### src/rtl/rosc_ctrl_pkg.sv
// Shared types and defaults for the ring-oscillator measurement sequencer.
package rosc_ctrl_pkg;

   typedef enum logic [2:0] {
      IDLE,
      CLEAR,
      START,
      GATE,
      STOP,
      READ,
      ABORT
   } state_e;

   localparam int HOLD_CYCLES_DEF  = 8;
   localparam int GATE_W_DEF       = 16;
   localparam int SYNC_STAGES_DEF  = 2;
   localparam int STABLE_N_DEF     = 3;
   localparam int READ_TIMEOUT_DEF = 64;

   // Bits needed to hold values 0..n.
   function automatic int cnt_w(input int n);
      return (n < 2) ? 1 : $clog2(n + 1);
   endfunction

endpackage

### src/rtl/sync_stable_capture.sv
// Multi-flop synchronizer for an asynchronous 32-bit count plus a run counter
// that declares the value stable once STABLE_N identical samples are seen.
module sync_stable_capture
   import rosc_ctrl_pkg::*;
#(
   parameter int SYNC_STAGES = SYNC_STAGES_DEF,
   parameter int STABLE_N    = STABLE_N_DEF
) (
   input  logic        clk_i,
   input  logic        rst_i,
   input  logic        clear_i,
   input  logic [31:0] async_i,
   output logic [31:0] sample_o,
   output logic        stable_o
);

   localparam int FW = cnt_w(SYNC_STAGES);
   localparam int RW = cnt_w(STABLE_N);

   logic [31:0]   sync_q [SYNC_STAGES];
   logic [FW-1:0] fill_q;
   logic [RW-1:0] run_q;
   logic [31:0]   prev_q;

   // Samples only count once the chain holds data captured after clear.
   always_ff @(posedge clk_i) begin
      if (rst_i || clear_i) begin
         for (int i = 0; i < SYNC_STAGES; i++) sync_q[i] <= '0;
         fill_q <= '0;
         run_q  <= '0;
         prev_q <= '0;
      end else begin
         sync_q[0] <= async_i;
         for (int i = 1; i < SYNC_STAGES; i++) sync_q[i] <= sync_q[i-1];
         if (fill_q != FW'(SYNC_STAGES)) begin
            fill_q <= fill_q + FW'(1);
         end else if (run_q == '0 || sync_q[SYNC_STAGES-1] != prev_q) begin
            run_q  <= RW'(1);
            prev_q <= sync_q[SYNC_STAGES-1];
         end else if (run_q != RW'(STABLE_N)) begin
            run_q <= run_q + RW'(1);
         end
      end
   end

   assign sample_o = prev_q;
   assign stable_o = (run_q == RW'(STABLE_N));

endmodule

### src/rtl/rosc_measure_ctrl.sv
// Sequencer for one ring-oscillator timer: clear, start, gate, stop, then a
// stable cross-domain readback of the elapsed count.
module rosc_measure_ctrl
   import rosc_ctrl_pkg::*;
#(
   parameter int HOLD_CYCLES  = HOLD_CYCLES_DEF,
   parameter int GATE_W       = GATE_W_DEF,
   parameter int SYNC_STAGES  = SYNC_STAGES_DEF,
   parameter int STABLE_N     = STABLE_N_DEF,
   parameter int READ_TIMEOUT = READ_TIMEOUT_DEF
) (
   input  logic              clk,
   input  logic              rst,
   input  logic              go,
   input  logic              abort,
   input  logic [GATE_W-1:0] gate_cycles,
   output logic              busy,
   output logic              done,
   output logic [31:0]       result,
   output logic              result_valid,
   output logic              timeout_err,
   output logic              tmr_clear,
   output logic              tmr_start,
   output logic              tmr_stop,
   input  logic [31:0]       tmr_count
);

   localparam int HW = cnt_w(HOLD_CYCLES);
   localparam int TW = cnt_w(READ_TIMEOUT);

   state_e            state_q;
   logic [HW-1:0]     hold_q;
   logic [GATE_W-1:0] gate_len_q;
   logic [GATE_W-1:0] gate_cnt_q;
   logic [TW-1:0]     tmo_q;
   logic              busy_q, done_q, result_valid_q, timeout_err_q;
   logic              tmr_clear_q, tmr_start_q, tmr_stop_q;
   logic [31:0]       result_q;

   logic        cap_clear;
   logic [31:0] cap_sample;
   logic        cap_stable;

   // Capture restarts on the edge that enters READ.
   assign cap_clear = (state_q == STOP) && (hold_q == '0);

   sync_stable_capture #(
      .SYNC_STAGES (SYNC_STAGES),
      .STABLE_N    (STABLE_N)
   ) u_capture (
      .clk_i    (clk),
      .rst_i    (rst),
      .clear_i  (cap_clear),
      .async_i  (tmr_count),
      .sample_o (cap_sample),
      .stable_o (cap_stable)
   );

   always_ff @(posedge clk) begin
      if (rst) begin
         state_q        <= IDLE;
         hold_q         <= '0;
         gate_len_q     <= '0;
         gate_cnt_q     <= '0;
         tmo_q          <= '0;
         busy_q         <= 1'b0;
         done_q         <= 1'b0;
         result_q       <= '0;
         result_valid_q <= 1'b0;
         timeout_err_q  <= 1'b0;
         tmr_clear_q    <= 1'b0;
         tmr_start_q    <= 1'b0;
         tmr_stop_q     <= 1'b0;
      end else begin
         done_q <= 1'b0;
         if (abort && (state_q == CLEAR || state_q == START || state_q == GATE)) begin
            // Stop the timer so it does not keep running unattended.
            state_q     <= ABORT;
            tmr_clear_q <= 1'b0;
            tmr_start_q <= 1'b0;
            tmr_stop_q  <= 1'b1;
            hold_q      <= HW'(HOLD_CYCLES - 1);
         end else begin
            case (state_q)
               IDLE: if (go) begin
                  state_q        <= CLEAR;
                  busy_q         <= 1'b1;
                  tmr_clear_q    <= 1'b1;
                  hold_q         <= HW'(HOLD_CYCLES - 1);
                  gate_len_q     <= (gate_cycles == '0) ? GATE_W'(1) : gate_cycles;
                  result_valid_q <= 1'b0;
                  timeout_err_q  <= 1'b0;
               end
               CLEAR: if (hold_q == '0) begin
                  state_q     <= START;
                  tmr_clear_q <= 1'b0;
                  tmr_start_q <= 1'b1;
                  hold_q      <= HW'(HOLD_CYCLES - 1);
               end else begin
                  hold_q <= hold_q - HW'(1);
               end
               START: if (hold_q == '0) begin
                  state_q     <= GATE;
                  tmr_start_q <= 1'b0;
                  gate_cnt_q  <= gate_len_q - GATE_W'(1);
               end else begin
                  hold_q <= hold_q - HW'(1);
               end
               GATE: if (gate_cnt_q == '0) begin
                  state_q    <= STOP;
                  tmr_stop_q <= 1'b1;
                  hold_q     <= HW'(HOLD_CYCLES - 1);
               end else begin
                  gate_cnt_q <= gate_cnt_q - GATE_W'(1);
               end
               STOP: if (hold_q == '0) begin
                  state_q    <= READ;
                  tmr_stop_q <= 1'b0;
                  tmo_q      <= TW'(READ_TIMEOUT - 1);
               end else begin
                  hold_q <= hold_q - HW'(1);
               end
               READ: if (cap_stable) begin
                  state_q        <= IDLE;
                  busy_q         <= 1'b0;
                  done_q         <= 1'b1;
                  result_q       <= cap_sample;
                  result_valid_q <= 1'b1;
               end else if (tmo_q == '0) begin
                  state_q        <= IDLE;
                  busy_q         <= 1'b0;
                  done_q         <= 1'b1;
                  result_valid_q <= 1'b0;
                  timeout_err_q  <= 1'b1;
               end else begin
                  tmo_q <= tmo_q - TW'(1);
               end
               ABORT: if (hold_q == '0) begin
                  state_q    <= IDLE;
                  busy_q     <= 1'b0;
                  tmr_stop_q <= 1'b0;
               end else begin
                  hold_q <= hold_q - HW'(1);
               end
               default: begin
                  state_q     <= IDLE;
                  busy_q      <= 1'b0;
                  tmr_clear_q <= 1'b0;
                  tmr_start_q <= 1'b0;
                  tmr_stop_q  <= 1'b0;
               end
            endcase
         end
      end
   end

   assign busy         = busy_q;
   assign done         = done_q;
   assign result       = result_q;
   assign result_valid = result_valid_q;
   assign timeout_err  = timeout_err_q;
   assign tmr_clear    = tmr_clear_q;
   assign tmr_start    = tmr_start_q;
   assign tmr_stop     = tmr_stop_q;

endmodule

### config.mk
export PLATFORM = asap7
export DESIGN_NAME = rosc_measure_ctrl
export DESIGN_NICKNAME = d
export VERILOG_FILES = /design/src/rtl/rosc_ctrl_pkg.sv /design/src/rtl/sync_stable_capture.sv /design/src/rtl/rosc_measure_ctrl.sv
export SDC_FILE = /design/constraint.sdc
export NUM_CORES = 1
export LEC_CHECK = 0
export BUFFER_PORTS_ARGS = -buffer_cell BUFx3_ASAP7_75t_R
export CORE_AREA = 2 2 13.5 22.3
export CORNER = WC
export CTS_BUF_LIST = BUFx8_ASAP7_75t_R
export CTS_CLUSTER_SIZE = 40
export DETAILED_ROUTE_END_ITERATION = 10
export DIE_AREA = 0 0 15.5 24.3
export PLACE_DENSITY_LB_ADDON = 0.1
export SLEW_MARGIN = 20
export SYNTH_ARGS = -nofsm -noshare
export SYNTH_HDL_FRONTEND = slang
export SYNTH_SLANG_ARGS = --single-unit
### constraint.sdc
# times in ps, capacitances in fF
create_clock -name clk -period 492 [get_ports clk]
set_clock_uncertainty 20 [all_clocks]
set_input_delay 98.4 -clock clk [delete_from_list [all_inputs] [get_ports clk]]
set_output_delay 98.4 -clock clk [all_outputs]
set_load 0.5 [all_outputs]
==> out/metrics.yaml, run 1 <==
status: "finished, violations left"
violations: "setup timing"
clockPowerShare_pct: 19.0
cts_buffers: 17
maxCapViolations: 0
cts_buffer_depth: 2
grt_pass1_wl_um: 3954
holdBufCountCts: 0
placed_area_um2: 136.1
syn_to_final_growth_pct: 14.85
start_util_pct: 54.52
yosysWarnings: 1
end_kind: "register"
gp_routability_congestion: 0.5657
ys_top_cells_by_count: "185 x DFFHQNx1, 117 x BUFx2, 77 x NAND2x1"
core_um2: 228.7
dieArea_um2: 376.7
min_path_type: "in -> reg"
arrival_ps: 597
cp_max_fo: 9
die_y_um: 24.30
placementRows: 74
overflow: 0
path_cells: "XOR2x2, OR4x1, OR5x1, OR5x2, NAND2x2, BUFx6f, BUFx6f, AOI211x1"
die_w_um: 15.50
synth_seq_area_share_pct: 43.26
slowest_stage: "OR5x2"
cellPowerDensity_nw_per_um2: 8719
wirelength_um: 2574
root_buffer: "BUFx8"
drt_first_pass_iters: 3
p_int_w: 0.0008266
synthCells: 908
setup_viol: 34
power_frac_comb_pct: 43.1
syn_area_um2: 124.7
grtUsageTotal_pct: 8.150
clock-sinks: 185
yosysTopAreaCell: "DFFHQNx1"
yosysMostFrequentCell: "DFFHQNx1"
nets: 1068
crit_top_cell: "BUFx6f"
fmax_ghz: 1.869
via_per_inst: 6.884
ant_nets: 0
cp.required_ps: 554
drc: 0
clock_latency_ps: 93
ir_drop_v: 0.002583
h-tree-depth: 4
yosys_most_used_dff: "DFFHQNx1"
ys_ff_latch: 185
async_flop_share_pct: 0
critPathKind: "reg -> reg"
via_count: 8096
grt_max_degree: 41
final_hold_viol_count: 0
switching_share_pct: 33.65
setup_ws_ps: -43.15
worstMarginPinSlew_ps: 163.1
num_antenna_cells: 0
synthTopCellsByArea: "DFFHQNx1 43%, BUFx2 6.8%, OA211x2 6.5%"
design_area_um2: 143.2
rsz0062_at_grt: "true"
syn_avg_cell_area_um2: 0.1373
min_period_ps: 535.1
p_sw_w: 0.0004202
setup-tns-final_ps: -1127
post_drt_wl_per_cell_um: 2.189
slew_headroom_pct: 49.02
drive_gt1_share_pct: 43.39
yosysTopAreaCellShare_pct: 43.26
drv_slew: 0
cts_tree: "done"
io_buffers: 90
yosysUniqueCellTypes: 35
grt_pass1_vias: 7804
p_leak_nw: 1881
syn_nets: 960
fin_crit_sh_pct: 108.8
clkTransAtPathRegs_ps: 27
max_stage_delay_ps: 96
dr.first_iter.drc_count: 134
io_pins: 91
startpoint_type: "register"
hpwlAfterDp_um: 1960
pwr-share-seq_pct: 37.9
==> placed cells by master, fill, tap and decap left out, drive strengths merged, types with 12 or more instances in the layout <==
master / synthesis / routed
DFFHQN: 185 / 185
NOR2: 45 / 45
AO21: 24 / 24
OR4: 21 / 21
XOR2: 28 / 28
OA211: 69 / 69
OR3: 12 / 12
OA21: 14 / 14
BUF: 124 / 232
AND4: 19 / 19
AND2: 51 / 51
AOI21: 19 / 19
AND3: 45 / 45
AOI211: 37 / 37
INV: 74 / 86
NAND2: 78 / 78
==> final cells by class <==
| type | count | area, um^2 |
|---|---|---|
| multi-input cells | 525 | 58.36 |
| clock inverters | 11 | 0.8748 |
| repair buffers | 212 | 18.75 |
| inverters | 74 | 3.339 |
| repair inverters | 1 | 0.1166 |
| clock buffers | 20 | 3.499 |
| flip-flops and latches | 185 | 53.96 |
| well taps | 148 | 4.316 |
| fillers | 1154 | 85.51 |
==> metrics by stage <==
step | hold WS (ps) | total power, W | util (%) | std cells | setup slack [ps]
4_1_cts | 8.086 | 0.001223 | 61.63 | 1156 | -48.15
3_3_place_gp | 51.76 | 0.0009780 | 59.49 | 1121 | -35.58
3_5_place_dp | 52.13 | 0.0009865 | 59.49 | 1121 | -39.98
6_report | 13.20 | 0.001249 | 62.61 | 1176 | -43.15
2_1_floorplan | 51.70 | 0.0009056 | - | 908 | -59.65
5_1_grt | 5.070 | 0.001287 | 62.61 | 1176 | -59.87
==> kinds of logic after synthesis <==
kind of cell              Yosys count  share of synthesized area, %
and+or+nand+nor                   296                         21.93
buffers and inverters             198                         10.09
AOI/OAI and AO/OA                 191                         19.83
xor gates and xnor gates           38                         4.887
DFF                               185                         43.26
==> worst max-delay path: cells and delay by family, from the launching register on <==
family | cells | cell delay [ps]
XOR/XNOR | 1 | 49
AND/OR/NAND/NOR | 4 | 270
buffers and inverters | 2 | 70
flip-flops | 1 | 88
AO/OA/AOI/OAI | 1 | 25
==> final timing paths <==
kind,endpoint,from,slack [ps],cells past startpoint
max,u_capture.sample_o[6],u_capture.sample_o[28],-43,8
min,u_capture.sync_q[0][19],tmr_count[19],13,2
max reg2reg,u_capture.sample_o[6],u_capture.sample_o[28],-43,8
min reg2reg,u_capture.sync_q[0][34],u_capture.sync_q[0][2],47,1
==> timing repair <==
item / in CTS / in global routing
gates resized for setup: 7 / 15
pin swaps: 18 / 6
setup endpoints to repair: 38 / 54
setup buffers: 4 / 17
gates cloned: 0 / 3
==> flip-flops by register name, summed over array words and instances (netlist names) <==
name / flops
gate_len_q: 16
result_valid: 1
tmr_clear: 1
timeout_err: 1
result: 32
tmr_start: 1
done: 1
tmo_q: 7
u_capture.sync_q: 64
u_capture.run_q: 2
u_capture.fill_q: 2
busy: 1
state_q: 3
u_capture.sample_o: 32
gate_cnt_q: 16
hold_q: 4
tmr_stop: 1
==> per-layer routing <==
| layer | part of all wire (%) | global-route usage [%] | wire [um] | vias up |
|---|---|---|---|---|
| M3 | 57 | 19.57 | 1472 | 367 |
| M6 | 0 | 0 | 0 | 0 |
| M1 | - | - | - | 3250 |
| M2 | 32 | 14.27 | 823 | 4409 |
| M7 | 0 | 0 | 0 | - |
| M5 | 3.6 | 2.420 | 92 | 0 |
| M4 | 7.2 | 2.792 | 185 | 70 |
==> power groups by stage <==
stage	clock, W	sequential (W)	combinational [W]
after global placement	0	0.000485	0.000494
after detailed placement	0	0.000486	0.000501
after global routing	0.000249	0.000477	0.000560
after floorplan	0	0.000492	0.000414
after CTS	0.000239	0.000474	0.000510
final	0.000237	0.000474	0.000538
Power figures use the tool's default switching activity.
==> run 2: changes to the inputs <==
Settings changed: SLEW_MARGIN 20 to default.
Clock period 492 ps to 480 ps, I/O delays scaled along.
==> out/metrics.yaml, run 2 (synthesis results as in run 1) <==
dieArea_um2: 376.7  # unchanged
post_drt_wl_per_cell_um: 2.155  # -1.6%
die_w_um: 15.50  # unchanged
startpoint_type: "register"
die_y_um: 24.30  # unchanged
setup_viol: 41  # +21%
rsz0062_at_grt: "true"
largest_register_ffs: 64  # unchanged
power_frac_comb_pct: 43.7  # +0.6 points
drv_slew: 0  # unchanged
via_per_inst: 6.779  # -1.5%
hold_end: "u_capture.sync_q[0][12]"
top_register: "u_capture.sync_q"
root_buffer: "BUFx8"
final_common_cell: "DFFHQNx1"
cp.required_ps: 532  # -22 ps
clock-sinks: 185  # unchanged
hold_depth: 2  # unchanged
design_area_um2: 144.0  # +0.54%
fin_crit_sh_pct: 111.7  # +2.9 points
grt_max_degree: 68  # +66%
p_leak_nw: 1884  # +0.18%
end_kind: "register"
critPathKind: "reg -> reg"
path_cells: "XOR2x2, OR4x1, OR5x1, OR5x2, NAND2x2, BUFx3, OA211x2"
cts_buffers: 17  # unchanged
min-delay-start: "tmr_count[12]"
grt_pass1_wl_um: 3933  # -0.53%
crit_family: "simple AND/OR/NAND/NOR gates"
ant_nets: 0  # unchanged
reg2regPathDepth: 7  # -1
cellPowerDensity_nw_per_um2: 9012  # +3.4%
crit_cells: 7  # -1
pwr-share-seq_pct: 37.2  # -0.7 points
h-tree-depth: 4  # unchanged
core_um2: 228.7  # unchanged
dr.first_iter.drc_count: 181  # +35%
start_util_pct: 54.52  # unchanged
p_sw_w: 0.0004336  # +3.2%
wirelength_um: 2549  # -0.97%
min_period_ps: 536.2  # +1.039 ps
gp_routability_congestion: 0.5657  # unchanged
worstMarginPinSlew_ps: 149.4  # -13.73 ps
maxCapViolations: 0  # unchanged
num_antenna_cells: 0  # unchanged
syn_to_final_growth_pct: 15.47
r2r_start: "u_capture.sample_o[25]"
max_stage_delay_ps: 93  # -3 ps
nFillCells: 1179  # +2.2%
io_buffers: 90  # unchanged
min_path_type: "in -> reg"
arrival_ps: 588  # -9 ps
drt_first_pass_iters: 3  # unchanged
reg2reg_slack_ps: -56  # -13 ps
switching_share_pct: 33.42  # -0.23 points
status: "finished, violations left"
cp_max_fo: 5  # -4
setup-tns-final_ps: -1688  # -561.7 ps
via_count: 8019  # -0.95%
holdBufCountCts: 0  # unchanged
io_pins: 91  # unchanged
slew_headroom_pct: 53.31  # +4.3 points
overflow: 0  # unchanged
final_cell_mix: "185 x DFFHQNx1, 99 x BUFx3, 97 x BUFx2"
grt_pass1_vias: 7995  # +2.4%
placementRows: 74  # unchanged
final_hold_viol_count: 0  # unchanged
cts_tree: "done"
grtUsageTotal_pct: 8.136  # -0.014 points
slowest_stage: "OR5x2"
clockPowerShare_pct: 19.2  # +0.2 points
ir_drop_v: 0.002437  # -5.7%
cts_buffer_depth: 2  # unchanged
drc: 0  # unchanged
drive_gt1_share_pct: 44.25  # +0.87 points
fmax_ghz: 1.865  # -0.19%
worst_r2r_endpoint: "u_capture.sample_o[9]"
setup_ws_ps: -56.19  # -13.04 ps
utilization_pct: 62.95  # +0.34 points
clkTransAtPathRegs_ps: 27  # about the same
nets: 1075  # +0.66%
clock_latency_ps: 94  # about the same
critPathBufInv: 1  # -1
total_power_w: 0.001298  # +3.9%
hpwlAfterDp_um: 1971  # +0.54%
violations: "setup timing"
placed_area_um2: 137.3  # +0.91%
p_int_w: 0.0008621  # +4.3%
[run 2: cell types whose count changed in the layout (fill, tap and decap cells not counted), sizes merged]
| cell | change |
|---|---|
| BUF | +9 |
| INV | -2 |
[run 2: per-layer routing]
layer	vias up	routed length (um)	global-route usage (%)
M1	3264	-	-
M2	4336	827	13.85
M3	350	1471	19.90
M4	69	157	2.172
M5	0	92	3.006
M6	0	0	0
M7	-	0	0
[run 2: what timing repair did]
| item | in CTS | in global routing |
|---|---|---|
| resized for setup | 7 | 21 |
| endpoints found under the hold margin | 0 | 0 |
| gates cloned | 0 | 2 |
| setup buffers | 8 | 5 |
| pin swaps | 12 | 10 |
| endpoints found under the setup margin | 52 | 51 |
[run 2: layout make-up]
type	instances	area (um^2)	share of cell area (%)
repair buffers	220	19.11	13.27
clock buffers	21	3.674	2.552
multi-input cells	525	58.74	40.80
well taps	148	4.316	2.997
clock inverters	10	0.8456	0.5873
inverters	74	3.353	2.329
flip-flops and latches	185	53.95	37.46
[run 2: how the worst max path moves through the flow]
stage                                  from                endpoint  slack (ps)
global placement      u_capture.sample_o[5]  u_capture.sample_o[26]         -48
global route        u_capture.sync_q[0][36]  u_capture.sample_o[10]         -68
CTS                   u_capture.sample_o[5]  u_capture.sample_o[10]         -58
floorplan            u_capture.sample_o[31]  u_capture.sample_o[29]         -72
detailed placement   u_capture.sample_o[28]  u_capture.sample_o[27]         -56
finish               u_capture.sample_o[25]   u_capture.sample_o[9]         -56
[run 2: stage by stage]
step	setup WS (ps)	cells	hold slack, ps
6_report	-56.19	1183	9.291
4_1_cts	-57.67	1176	5.792
2_1_floorplan	-71.65	908	51.70
3_3_place_gp	-48.28	1138	51.72
5_1_grt	-68.38	1183	1.382
3_5_place_dp	-55.68	1138	52.13
[run 2: power by group through the flow]
stage	clock (W)	combinational (W)	sequential, W
after floorplan	0	0.000430	0.000504
after detailed placement	0	0.000535	0.000495
after global routing	0.000263	0.000588	0.000485
after CTS	0.000251	0.000551	0.000483
after global placement	0	0.000526	0.000494
final	0.000249	0.000567	0.000482
